`config.mk`:
```
export PLATFORM = asap7
export DESIGN_NAME = mult_hilo_ctrl
export DESIGN_NICKNAME = d
export VERILOG_FILES = /design/src/rtl/mult_pkg.sv /design/src/rtl/hilo_regs.sv /design/src/rtl/mult_hilo_ctrl.sv
export SDC_FILE = /design/constraint.sdc
export NUM_CORES = 1
export LEC_CHECK = 0
export BUFFER_PORTS_ARGS = -buffer_cell BUFx4_ASAP7_75t_R
export CAP_MARGIN = 10
export CORE_UTILIZATION = 54
export CORNER = WC
export DETAILED_ROUTE_END_ITERATION = 16
export PLACE_DENSITY = 0.88
export SLEW_MARGIN = 20
export SYNTH_ARGS = -nofsm -noshare
export SYNTH_HDL_FRONTEND = slang
export SYNTH_SLANG_ARGS = --single-unit
```
`constraint.sdc`:
```
# times in ps, capacitances in fF
create_clock -name clock -period 890 [get_ports clock]
set_input_delay 133.5 -clock clock [delete_from_list [all_inputs] [get_ports clock]]
set_output_delay 133.5 -clock clock [all_outputs]
set_load 0.5 [all_outputs]
```
`src/rtl/mult_pkg.sv`:
```
// rtl/mult_pkg.sv - shared widths, timeout default and FSM encoding for the HI/LO multiply controller
package mult_pkg;

    localparam int DATA_W          = 32;
    localparam int TIMEOUT_DEFAULT = 48;

    typedef enum logic [2:0] {
        S_IDLE = 3'd0,
        S_INIT = 3'd1,
        S_RUN  = 3'd2,
        S_DONE = 3'd3,
        S_ERR  = 3'd4
    } state_t;

endpackage

```
`src/rtl/hilo_regs.sv`:
```
// rtl/hilo_regs.sv - architectural HI/LO registers with multiplier capture vs. direct write select
module hilo_regs
    import mult_pkg::*;
(
    input  logic              clock,
    input  logic              reset,
    input  logic              capture,
    input  logic [DATA_W-1:0] cap_hi,
    input  logic [DATA_W-1:0] cap_lo,
    input  logic              wr_hi,
    input  logic              wr_lo,
    input  logic [DATA_W-1:0] wdata,
    output logic [DATA_W-1:0] hi,
    output logic [DATA_W-1:0] lo
);

    // Capture of a multiplier result wins; otherwise each half takes its own direct write.
    always_ff @(posedge clock) begin
        if (reset) begin
            hi <= '0;
            lo <= '0;
        end else if (capture) begin
            hi <= cap_hi;
            lo <= cap_lo;
        end else begin
            if (wr_hi) hi <= wdata;
            if (wr_lo) lo <= wdata;
        end
    end

endmodule

```
`src/rtl/mult_hilo_ctrl.sv`:
```
// rtl/mult_hilo_ctrl.sv - multiply sequencer with watchdog driving an external iterative multiplier
module mult_hilo_ctrl
    import mult_pkg::*;
#(
    parameter int TIMEOUT = TIMEOUT_DEFAULT
) (
    input  logic              clock,
    input  logic              reset,
    input  logic              start,
    input  logic [DATA_W-1:0] op_a,
    input  logic [DATA_W-1:0] op_b,
    output logic [DATA_W-1:0] mult_a,
    output logic [DATA_W-1:0] mult_b,
    output logic              mult_init,
    output logic              mult_run,
    input  logic              mult_done,
    input  logic [DATA_W-1:0] mult_hi,
    input  logic [DATA_W-1:0] mult_lo,
    input  logic              mthi,
    input  logic              mtlo,
    input  logic [DATA_W-1:0] wdata,
    output logic [DATA_W-1:0] hi_out,
    output logic [DATA_W-1:0] lo_out,
    output logic              busy,
    output logic              done,
    output logic              error
);

    localparam int             WD_W   = $clog2(TIMEOUT + 1);
    localparam logic [WD_W-1:0] WD_MAX = WD_W'(TIMEOUT);

    state_t          state;
    state_t          next_state;
    logic [WD_W-1:0] watchdog;
    logic            accept;
    logic            capture;
    logic            init_d;
    logic            run_d;
    logic            busy_d;
    logic            done_d;
    logic            error_d;

    assign accept  = (state == S_IDLE) && start;
    assign capture = (state == S_RUN) && mult_done;

    // State register.
    always_ff @(posedge clock) begin
        if (reset) state <= S_IDLE;
        else       state <= next_state;
    end

    // Next-state: mult_done only matters in RUN, and a result on the timeout cycle still wins.
    always_comb begin
        next_state = state;
        case (state)
            S_IDLE:  if (start) next_state = S_INIT;
            S_INIT:  next_state = S_RUN;
            S_RUN:   if (mult_done)              next_state = S_DONE;
                     else if (watchdog == WD_MAX) next_state = S_ERR;
            S_DONE:  next_state = S_IDLE;
            S_ERR:   next_state = S_IDLE;
            default: next_state = S_IDLE;
        endcase
    end

    // Output decode from the upcoming state so registered outputs line up with the state they describe.
    always_comb begin
        init_d  = (next_state == S_INIT);
        run_d   = (next_state == S_RUN);
        busy_d  = (next_state != S_IDLE);
        done_d  = (next_state == S_DONE);
        error_d = error;
        if (next_state == S_ERR) error_d = 1'b1;
        else if (accept)         error_d = 1'b0;
    end

    // Output registers, operand latch and RUN-cycle watchdog (1 in the first RUN cycle).
    always_ff @(posedge clock) begin
        if (reset) begin
            mult_init <= 1'b0;
            mult_run  <= 1'b0;
            busy      <= 1'b0;
            done      <= 1'b0;
            error     <= 1'b0;
            mult_a    <= '0;
            mult_b    <= '0;
            watchdog  <= '0;
        end else begin
            mult_init <= init_d;
            mult_run  <= run_d;
            busy      <= busy_d;
            done      <= done_d;
            error     <= error_d;
            if (accept) begin
                mult_a <= op_a;
                mult_b <= op_b;
            end
            if (next_state == S_RUN)
                watchdog <= (state == S_RUN) ? watchdog + WD_W'(1) : WD_W'(1);
            else
                watchdog <= '0;
        end
    end

    hilo_regs u_hilo_regs (
        .clock   (clock),
        .reset   (reset),
        .capture (capture),
        .cap_hi  (mult_hi),
        .cap_lo  (mult_lo),
        .wr_hi   ((state == S_IDLE) && mthi),
        .wr_lo   ((state == S_IDLE) && mtlo),
        .wdata   (wdata),
        .hi      (hi_out),
        .lo      (lo_out)
    );

endmodule

```
# Yosys cells after proc, flatten, opt, wreduce, memory -nomap -nowiden
# Index checks and enable logic that the tools add are counted.
[totals]
latchBits = 0
regBits = 142
n_memories = 0
romBits = 0
ram_bits = 0
inputBits = 166
[op_classes]
reduce_logical = 11
muxes = 11
add_sub_neg = 1
n_lt_le_gt_ge = 0
eq_ne = 7
div_mod_pow = 0
n_bitwise = 2
multipliers = 0
n_shift = 0
[op_table]
columns = ["operator", "n"]
rows = [
  ["$mux 32", 4],
  ["$eq 3x2->1 const B", 3],
  ["$mux 3", 3],
  ["$pmux 3 s3", 1],
  ["$add 6x1->6 const B", 1],
  ["$eq 3x1->1 const B", 2],
  ["$eq 6x6->1 const B", 1],
  ["$reduce_bool 2->1", 3],
  ["$logic_and 1x1->1", 4],
  ["$eq 3x3->1 const B", 1],
  ["$logic_not 3->1", 1],
  ["$mux 1", 3],
  ["$reduce_bool 3->1", 1],
  ["$reduce_or 3->1", 1],
  ["$not 1->1", 2],
  ["$reduce_or 2->1", 1],
]

# Logic depth before layout (Yosys ltp)
# Gate-level depths: netlist of the first run.
[logic_depth]
word_depth = 7
mapped_depth = 7

# Cells and area by module
# From an unflattened synthesis of the first run, not the netlist that was laid out.
[unflattened]
cells_unflattened = 895
area_unflattened_um2 = 107.250
[modules_own_cells]
columns = ["mod", "cells_each", "seq_area_each_um2", "n_inst", "area_per_inst_um2"]
rows = [
  ["hilo_regs", 483, 18.662, 1, 54.063],
  ["mult_hilo_ctrl", 412, 22.745, 1, 53.188],
]

# Worst setup path after synthesis of the first run
# No wires, ideal clock.
[synth_path]
path_type = "input to register"
start = "input port reset"
end = "register mult_a[20]"
slack_ps = 502.0
n_path_buf = 3
setup_time_ps = 28.4
arrival_ps = 359.6
stages = 6
path_cell_list = "BUFx3 -> INVx3 -> AND4x1 -> BUFx6f -> BUFx3 -> AO22x2"
[synth_lines]
columns = ["item", "line_no", "rtl"]
rows = [
  ["start, declared", "mult_hilo_ctrl.sv:8", "input logic reset,"],
  ["end signal, assigned", "mult_hilo_ctrl.sv:95", "mult_a <= op_a;"],
  ["end, declared", "mult_hilo_ctrl.sv:12", "output logic [DATA_W-1:0] mult_a,"],
]

# Final worst setup path of the first run
[layout_path]
start = "register state[0]"
end = "register u_hilo_regs.lo[12]"
[layout_via]
elab_chain_cells = 3
[layout_lines]
columns = ["item", "line_no", "rtl"]
rows = [
  ["start, declared", "mult_hilo_ctrl.sv:32", "state_t state;"],
  ["start signal, assigned", "mult_hilo_ctrl.sv:49", "else state <= next_state;"],
  ["$eq 3x2->1 / $logic_not 3->1 (equally long branches)", "mult_hilo_ctrl.sv:44, mult_hilo_ctrl.sv:112", ""],
  ["$logic_and 1x1->1, on equally long branches", "mult_hilo_ctrl.sv:44, mult_hilo_ctrl.sv:112", ""],
  ["$mux 32 / $reduce_bool 2->1 (equally long branches)", "--", ""],
  ["end signal, assigned", "hilo_regs.sv:24", "lo <= cap_lo;"],
  ["end signal, assigned", "hilo_regs.sv:27", "if (wr_lo) lo <= wdata;"],
  ["end, declared", "hilo_regs.sv:14", "output logic [DATA_W-1:0] lo"],
]
# Several ways; a longest one is shown, not always the timed one.
# A chain may end at the register's enable or synchronous reset.

==> results.toml, run 1 <==
[setup_path]
rr_worst_depth = 8
regToRegEndpoint = "u_hilo_regs.lo[12]"
end_kind = "flop"
cp-start-kind = "flop"
crit_type = "reg2reg"
path_max_fanout = 37
rrSetupSlack_ps = 265
required_ps = 975
r2r_start = "state[0]"
arrival_ps = 710

[clocking]
clkSinkCount = 142
clk_pin_slew_ps = 23
cts_buffers = 17
clk_latency_ps = 120
post_cts_resized = 0
htree_levels = 4
cts_tree = "done"
ctsLongestPathBuffers = 2
cts_root_buffer = "BUFx4"
postCtsHoldBufs = 0
postCtsSetupRepairBufs = 0

[placed_design]
hpwl_mm = 1.75
gp_congestion = 0.567
portBuffers = 298
placedCellCount = 1019

[grt]
grt_pass1_wl_mm = 3.53
grt-ovfl-total = 0
grt_pass1_vias = 6916
grt_max_degree = 65
grt_usage_pct = 12.1

[power_and_ir_drop]
totalPowerFinal_uw = 438
peakVddDrop_mv = 1.58
clock_power_share_pct = 31.9
power_frac_seq_pct = 42.7
switching_share_pct = 25.8
p_per_area_nw_per_um2 = 3400
p_leak_uw = 1.73
power.switching_uw = 113
combPwrFrac_pct = 25.5
p_int_uw = 323

[yosys]
synth_cell_types = 31
avgSynthCellArea_um2 = 0.139
ys_seq_area_share_pct = 44.3
ys_ff_latch = 142
yosysWarnings = 1
syn_area_um2 = 93.4
syn_nets = 840
syn_inst = 674

[sta]
finalSetupTns_ps = 0
fin_hold_ws_ps = 57.5
fin_crit_sh_pct = 70.2
worst_pin_slew_ps = 244
slew_headroom_pct = 23.9
finalCriticalPeriod_ps = 625
setup_viol = 0
rsz0062_at_grt = "no"
final_hold_viol_count = 0
fin_skew_ps = 7.70
report.final.slew_viol_count = 0
clock.fmax_ghz = 1.60

[floorplanning]
rows = 48
start_util_pct = 54.9
coreArea_um2 = 170
fp.dieH_um = 15.2
dieWidth_um = 15.2
io_pins = 299
die_area_um2 = 230

[route]
dr_wl_m3_um = 992
wl_m2_um = 801
antenna_left = 0
dr_total_vias = 7262
dr.first_iter.drc_count = 170
wirelength_mm = 2.34
dr.pass1.iters = 3
post_drt_wl_per_cell_um = 2.22
drc_errors = 0
routed-wl-m4_um = 400
via_per_inst = 6.90

[hold_path]
hp-start = "op_a[19]"
hold_class = "in2reg"
min_path_cells = 2
hold_end = "mult_a[19]"

[final_layout]
drive_above_1_share_pct = 47.7
seqCellArea_um2 = 41.4
mostFrequentLayoutCell = "BUFx4"
nFillCells = 810
mostFrequentLayoutCells = "299 x BUFx4, 167 x INVx1, 142 x DFFHQNx1, 69 x NAND2x1, 64 x OA211x2"
stdcell_count = 1052
final_util_pct = 75.7
multiInputGateArea_um2 = 39.9
antennaDiodeCount = 0
areaGrowthSynthToFinish_pct = 37.9
fin_nets = 1112

[outcome]
status = "complete, no violations"

[job]
maxCapViolations = 0
## routing by layer
layer,track usage (%),vias to the layer above,part of all wire (%)
M1,-,2824,-
M2,27.0,3742,34
M3,21.0,545,42
M4,7.21,151,17
M5,4.97,0,6.2
M6,0,0,0
M7,0,-,0
## synth_stat cells
master / n / area share (%)
AND2x4: 2 / 0.31
AO22x1: 35 / 4.9
OA21x2: 4 / 0.44
AO22x2: 29 / 4.5
AND5x1: 1 / 0.12
NOR2x1: 1 / 0.094
NAND2x2: 2 / 0.31
OR3x1: 3 / 0.28
BUFx3: 24 / 2.2
OA211x2: 64 / 8.0
BUFx2: 31 / 2.4
INVx3: 1 / 0.078
XOR2x2: 1 / 0.17
OR2x2: 3 / 0.28
INVx1: 167 / 7.8
OAI21x1: 2 / 0.25
AND3x2: 1 / 0.11
XOR2x1: 1 / 0.19
INVx2: 1 / 0.062
AO21x2: 2 / 0.22
DFFHQNx1: 142 / 44
AND3x1: 6 / 0.56
AOI221x1: 62 / 14
OR4x1: 2 / 0.22
BUFx6f: 2 / 0.31
AOI21x1: 3 / 0.37
XNOR2x2: 1 / 0.17
AO21x1: 4 / 0.37
AND4x1: 2 / 0.22
AND2x2: 6 / 0.56
NAND2x1: 69 / 6.5
## power by group through the flow
stage / Clock (uW) / Sequential (uW) / Combinational (uW)
after floorplan: 0 / 189 / 61.3
after CTS: 140 / 187 / 110
after global routing: 145 / 188 / 117
after detailed placement: 0 / 191 / 110
final: 140 / 187 / 111
after global placement: 0 / 191 / 107
## final cells by class
type	count	area share [%]
clock buffer	22	3.32
clock inverter	7	0.509
inverter	169	5.77
multi-input combinational	306	31.0
sequential	142	32.1
tap	96	2.17
timing repair buffer	310	25.1
## metrics by stage
stage | instance area, um^2 | setup slack (ps)
after floorplan | 93.4 | 502
after global placement | 122 | 265
after detailed placement | 123 | 258
after CTS | 128 | 278
after global routing | 129 | 243
final | 129 | 265
## worst max-delay path by stage
stage | startpoint | cells past startpoint | slack [ps] | end
after floorplan | reset | 6 | 502 | mult_a[20]
after global placement | reset | 5 | 265 | mult_b[18]
after detailed placement | reset | 5 | 258 | mult_b[15]
after CTS | state[0] | 6 | 278 | u_hilo_regs.lo[12]
after global routing | state[0] | 8 | 243 | u_hilo_regs.lo[12]
final | state[0] | 8 | 265 | u_hilo_regs.lo[12]
## cell families (layout without fill, tap and decap cells)
logic type             count (synthesis)  in the layout  share of synthesized area, %
AO/OA/AOI/OAI                        205            205                          32.6
XOR/XNOR                               3              3                         0.531
buffers and inverters                226            508                          12.9
flip-flops                           142            142                          44.3
AND/OR/NAND/NOR                       98             98                          9.54
## critical path, cell delays in order, from the launching register on
cell and delay, ps:
DFFHQNx1 97, AND2x2 98, BUFx2 127, AND3x1 57, BUFx5 42, BUFx16f 39
BUFx16f 55, NAND2x1 20, AOI221x1 28
## state kept, by name, indices dropped and copies added (netlist names)
signal          count
busy                1
done                1
error               1
mult_a             32
mult_b             32
mult_init           1
mult_run            1
state               3
u_hilo_regs.hi     32
u_hilo_regs.lo     32
watchdog            6
No activity file was read; power rests on OpenSTA's default activity.
==> run 2: changes to the inputs <==
--- a/config.mk
+++ b/config.mk
@@ -7,10 +7,10 @@
 export LEC_CHECK = 0
 export BUFFER_PORTS_ARGS = -buffer_cell BUFx4_ASAP7_75t_R
 export CAP_MARGIN = 10
-export CORE_UTILIZATION = 54
+export CORE_UTILIZATION = 50
 export CORNER = WC
 export DETAILED_ROUTE_END_ITERATION = 16
-export PLACE_DENSITY = 0.88
+export PLACE_DENSITY = 0.82
 export SLEW_MARGIN = 20
 export SYNTH_ARGS = -nofsm -noshare
 export SYNTH_HDL_FRONTEND = slang
==> constraint.sdc (replaced) <==
# times in ps, capacitances in fF
create_clock -name clock -period 620 [get_ports clock]
set_input_delay 93 -clock clock [delete_from_list [all_inputs] [get_ports clock]]
set_output_delay 93 -clock clock [all_outputs]
set_load 0.5 [all_outputs]
==> run 2 against run 1 <==
Utilization fell by 5.7 points. Fmax rose by 25%. Clock skew is 0.36 ps lower. Clock power rose by 59%. Count of clock-buffer cells in the layout up 1. Sequential share of layout area hardly changed. Flip-flop and latch count did not move. Sequential power up 43%. Highest routed layer unchanged.
==> results.toml, run 2 (same netlist as run 1, synthesis figures left out) <==
[final_layout]
mostFrequentLayoutCell = "BUFx4"
seqCellArea_um2 = 41.4
nFillCells = 896
stdcell_count = 1057
antennaDiodeCount = 0
drive_above_1_share_pct = 47.8
multiInputGateArea_um2 = 39.9
design_area_um2 = 129
mostFrequentLayoutCells = "299 x BUFx4, 167 x INVx1, 142 x DFFHQNx1, 69 x NAND2x1, 64 x OA211x2"
fin_nets = 1111
areaGrowthSynthToFinish_pct = 37.8

[sta]
rsz0062_at_grt = "no"
report.final.slew_viol_count = 0
fin_crit_sh_pct = 80.4
worst_pin_slew_ps = 231
setup_viol = 0
final_hold_viol_count = 0
postLayoutSetupSlackWorst_ps = 122
clock.fmax_ghz = 2.01
finalCriticalPeriod_ps = 498
fin_skew_ps = 7.34
finalSetupTns_ps = 0
slew_headroom_pct = 27.7

[setup_path]
path_max_fanout = 36
arrival_ps = 595
crit_type = "reg2reg"
required_ps = 717
end_kind = "flop"
rrSetupSlack_ps = 122
cp-start-kind = "flop"

[grt]
grt_max_degree = 68
grt_pass1_vias = 6711
grt_usage_pct = 11.2
grt_pass1_wl_mm = 3.51
grt-ovfl-total = 0

[route]
routed-wl-m4_um = 403
dr.first_iter.drc_count = 175
drc_errors = 0
dr_wl_m3_um = 921
via_per_inst = 6.81
post_drt_wl_per_cell_um = 2.20
dr_total_vias = 7198
wirelength_mm = 2.32
wl_m2_um = 860
dr.pass1.iters = 4
antenna_left = 0

[placed_design]
pre_cts_ws_ps = 127
placed_cell_area_um2 = 123
hpwl_mm = 1.72
gp_congestion = 0.563
placedCellCount = 1026
portBuffers = 298

[outcome]
status = "complete, no violations"

[floorplanning]
rows = 50
io_pins = 299
fp.dieH_um = 15.7
dieWidth_um = 15.7
die_area_um2 = 245
coreArea_um2 = 184
start_util_pct = 50.8

[hold_path]
hold_class = "in2reg"

[power_and_ir_drop]
p_per_area_nw_per_um2 = 5010
p_int_uw = 478
peakVddDrop_mv = 1.68
totalPowerFinal_uw = 645
clock_power_share_pct = 34.4
power_frac_seq_pct = 41.5
power.switching_uw = 165
switching_share_pct = 25.6
p_leak_uw = 1.71
combPwrFrac_pct = 24.1

[clocking]
ctsLongestPathBuffers = 2
postCtsHoldBufs = 0
postCtsSetupRepairBufs = 0
cts_buffers = 17
clkSinkCount = 142
clk_latency_ps = 121
cts_root_buffer = "BUFx4"
clk_pin_slew_ps = 23
htree_levels = 4
cts_tree = "done"
post_cts_resized = 0

[job]
maxCapViolations = 0
## run 2: path summary, 6_finish.rpt
check	startpoint	endpoint	cells past startpoint
hold / removal	op_a[19]	mult_a[19]	2
hold reg to reg	u_hilo_regs.hi[11]	u_hilo_regs.hi[11]	1
setup / recovery	state[0]	watchdog[2]	4
setup reg to reg	state[0]	watchdog[2]	4
## run 2: critical path, cell delays in order (launching register included)
cell	delay [ps]
DFFHQNx1	96
AND2x2	107
BUFx2	119
AND5x1	101
AND3x1	48
## run 2: per-layer routing
metal | GRT usage, % | part of all wire (%)
M5 | 4.50 | 5.9
M2 | 25.2 | 37
M3 | 18.5 | 40
M4 | 7.81 | 17
M6 | 0 | 0
M7 | 0 | 0
## run 2: final cells by class
| cell class | instances | share of cell area, % |
|---|---|---|
| Clock inverter | 8 | 0.612 |
| Multi-Input combinational cell | 306 | 31.0 |
| Clock buffer | 23 | 3.75 |
| Tap cell | 100 | 2.27 |
| Inverter | 169 | 5.78 |
| Sequential cell | 142 | 32.2 |
| Timing Repair Buffer | 309 | 24.4 |
## run 2: power groups by stage
stage,Sequential (uW),Clock [uW],Combinational (uW)
6_report,268,222,156
3_5_place_dp,274,0,156
2_1_floorplan,272,0,87.8
5_1_grt,269,230,164
3_3_place_gp,274,0,155
4_1_cts,268,224,157
## run 2: through the flow
stage,hold slack [ps],util [%]
2_1_floorplan,85.4,-
3_3_place_gp,88.9,67.0
3_5_place_dp,87.9,67.0
4_1_cts,12.1,70.0
5_1_grt,7.53,70.0
6_report,15.9,70.0
==> run 3: changes to the inputs <==
--- a/config.mk
+++ b/config.mk
@@ -7,10 +7,10 @@
 export LEC_CHECK = 0
 export BUFFER_PORTS_ARGS = -buffer_cell BUFx4_ASAP7_75t_R
 export CAP_MARGIN = 10
-export CORE_UTILIZATION = 50
+export CORE_UTILIZATION = 45
 export CORNER = WC
 export DETAILED_ROUTE_END_ITERATION = 16
-export PLACE_DENSITY = 0.82
+export PLACE_DENSITY = 0.78
 export SLEW_MARGIN = 20
 export SYNTH_ARGS = -nofsm -noshare
 export SYNTH_HDL_FRONTEND = slang
==> constraint.sdc (replaced) <==
# times in ps, capacitances in fF
create_clock -name clock -period 430 [get_ports clock]
set_input_delay 64.5 -clock clock [delete_from_list [all_inputs] [get_ports clock]]
set_output_delay 64.5 -clock clock [all_outputs]
set_load 0.5 [all_outputs]
==> run 3 against run 2 <==
Die area up 9.7%. Combinational power up 58%. First-iteration DRC count up 13%. Sequential power up 44%. Design area up 8.4%. Fmax up 25%. Clock power up 38%. Critical endpoint is now u_hilo_regs.lo[31]. Largest cell class is now buffers.
==> results.toml, run 3 (same netlist as run 1, synthesis figures left out) <==
[sta]
fin_crit_sh_pct = 92.9
finalSetupTns_ps = 0
worst_pin_slew_ps = 206
finalCriticalPeriod_ps = 400
setup_viol = 0
rsz0062_at_grt = "no"
slew_headroom_pct = 35.7
final_hold_viol_count = 0
clock.fmax_ghz = 2.50
fin_hold_ws_ps = 12.0
report.final.slew_viol_count = 0
fin_skew_ps = 7.94

[job]
maxCapViolations = 0

[final_layout]
areaGrowthSynthToFinish_pct = 49.4
design_area_um2 = 140
mostFrequentLayoutCell = "BUFx4"
drive_above_1_share_pct = 54.3
antennaDiodeCount = 0
nFillCells = 942
stdcell_count = 1201
mostFrequentLayoutCells = "299 x BUFx4, 167 x INVx1, 142 x DFFHQNx1, 134 x BUFx2, 69 x NAND2x1"
seqCellArea_um2 = 41.4
multiInputGateArea_um2 = 39.9
fin_nets = 1248

[route]
dr.pass1.iters = 4
via_per_inst = 6.63
drc_errors = 0
dr.first_iter.drc_count = 197
dr_total_vias = 7966
post_drt_wl_per_cell_um = 2.12
wl_m2_um = 940
antenna_left = 0
routed-wl-m4_um = 381
wirelength_mm = 2.54
dr_wl_m3_mm = 1.10

[placed_design]
placed_cell_area_um2 = 124
gp_congestion = 0.558
placedCellCount = 1042
hpwl_mm = 1.79
portBuffers = 298

[floorplanning]
io_pins = 299
coreArea_um2 = 206
fp.dieH_um = 16.4
dieWidth_um = 16.4
die_area_um2 = 269
rows = 53
start_util_pct = 45.4

[power_and_ir_drop]
combPwrFrac_pct = 26.3
p_per_area_nw_per_um2 = 6740
switching_share_pct = 27.0
clock_power_share_pct = 32.7
peakVddDrop_mv = 2.97
power.switching_uw = 254
power_frac_seq_pct = 41.0
p_leak_uw = 1.85
p_int_uw = 684

[grt]
grt-ovfl-total = 0
grt_max_degree = 63
grt_pass1_vias = 7637
grt_pass1_wl_mm = 3.89
grt_usage_pct = 11.3

[clocking]
htree_levels = 4
cts_root_buffer = "BUFx4"
ctsLongestPathBuffers = 2
cts_buffers = 17
clkSinkCount = 142
clk_pin_slew_ps = 24
clk_latency_ps = 122
cts_tree = "done"

[setup_path]
crit_type = "reg2reg"
end_kind = "flop"
required_ps = 535
path_max_fanout = 50
cp-start-kind = "flop"
arrival_ps = 505

[hold_path]
hold_class = "in2reg"

[outcome]
status = "complete, no violations"
==> run 3: cell count changes in the layout (fill, tap and decap cells not counted) <==
cell / delta
BUFx10: -4
INVx3: +1
INVx6: +3
INVx5: -3
BUFx4f: +1
BUFx5: +1
BUFx6f: +6
BUFx2: +130
BUFx3: +1
CKINVDCx6p67: +2
==> run 3: path summary, 6_finish.rpt <==
check	start	endpoint	slack [ps]	cells past startpoint
max	state[0]	u_hilo_regs.lo[31]	30	5
min	op_a[26]	mult_a[26]	12	3
max reg2reg	state[0]	u_hilo_regs.lo[31]	30	5
min reg2reg	u_hilo_regs.hi[24]	u_hilo_regs.hi[24]	90	1
==> run 3: power groups by stage <==
| stage | Combinational (uW) | Clock [uW] | Sequential, uW |
|---|---|---|---|
| 4_1_cts | 247 | 311 | 385 |
| 2_1_floorplan | 126 | 0 | 391 |
| 5_1_grt | 259 | 321 | 387 |
| 3_5_place_dp | 230 | 0 | 394 |
| 3_3_place_gp | 229 | 0 | 395 |
| 6_report | 247 | 307 | 385 |
==> run 3: worst max-delay path, cell delays in order (launching register included) <==
cell and delay, ps:
DFFHQNx1 97, AND2x2 52, BUFx6f 46, NAND2x2 73, BUFx2 70, AOI221x1 34
==> run 3: final cells by class <==
| class | instances | share of cell area [%] |
|---|---|---|
| repair buffers | 446 | 30.0 |
| flip-flops and latches | 142 | 29.7 |
| multi-input cells | 306 | 28.6 |
| inverters | 169 | 5.33 |
| clock buffers | 21 | 3.01 |
| well taps | 106 | 2.22 |
| clock inverters | 11 | 1.15 |
==> run 3: metrics by stage <==
stage                     utilization [%]  power (uW)  setup WS [ps]
after floorplan                         -         518           79.9
after global placement               60.5         624           39.8
after detailed placement             60.5         625           34.2
after CTS                            67.9         943           30.4
after global routing                 67.9         966           16.4
final                                67.9         940           30.4
==> run 3: per-layer routing <==
layer,vias to the layer above,part of all wire (%),global-route usage [%]
M1,3099,-,-
M2,4111,37,25.8
M3,620,43,20.8
M4,136,15,5.83
M5,0,4.6,3.39
M6,0,0,0
M7,-,0,0
==> run 3: what timing repair did <==
action | in CTS | in global routing
hold buffers | 127 | 0
setup buffers | 0 | 0
resized for setup | 0 | 0
endpoints found under the setup margin | 0 | 0
endpoints found under the hold margin | 129 | 0
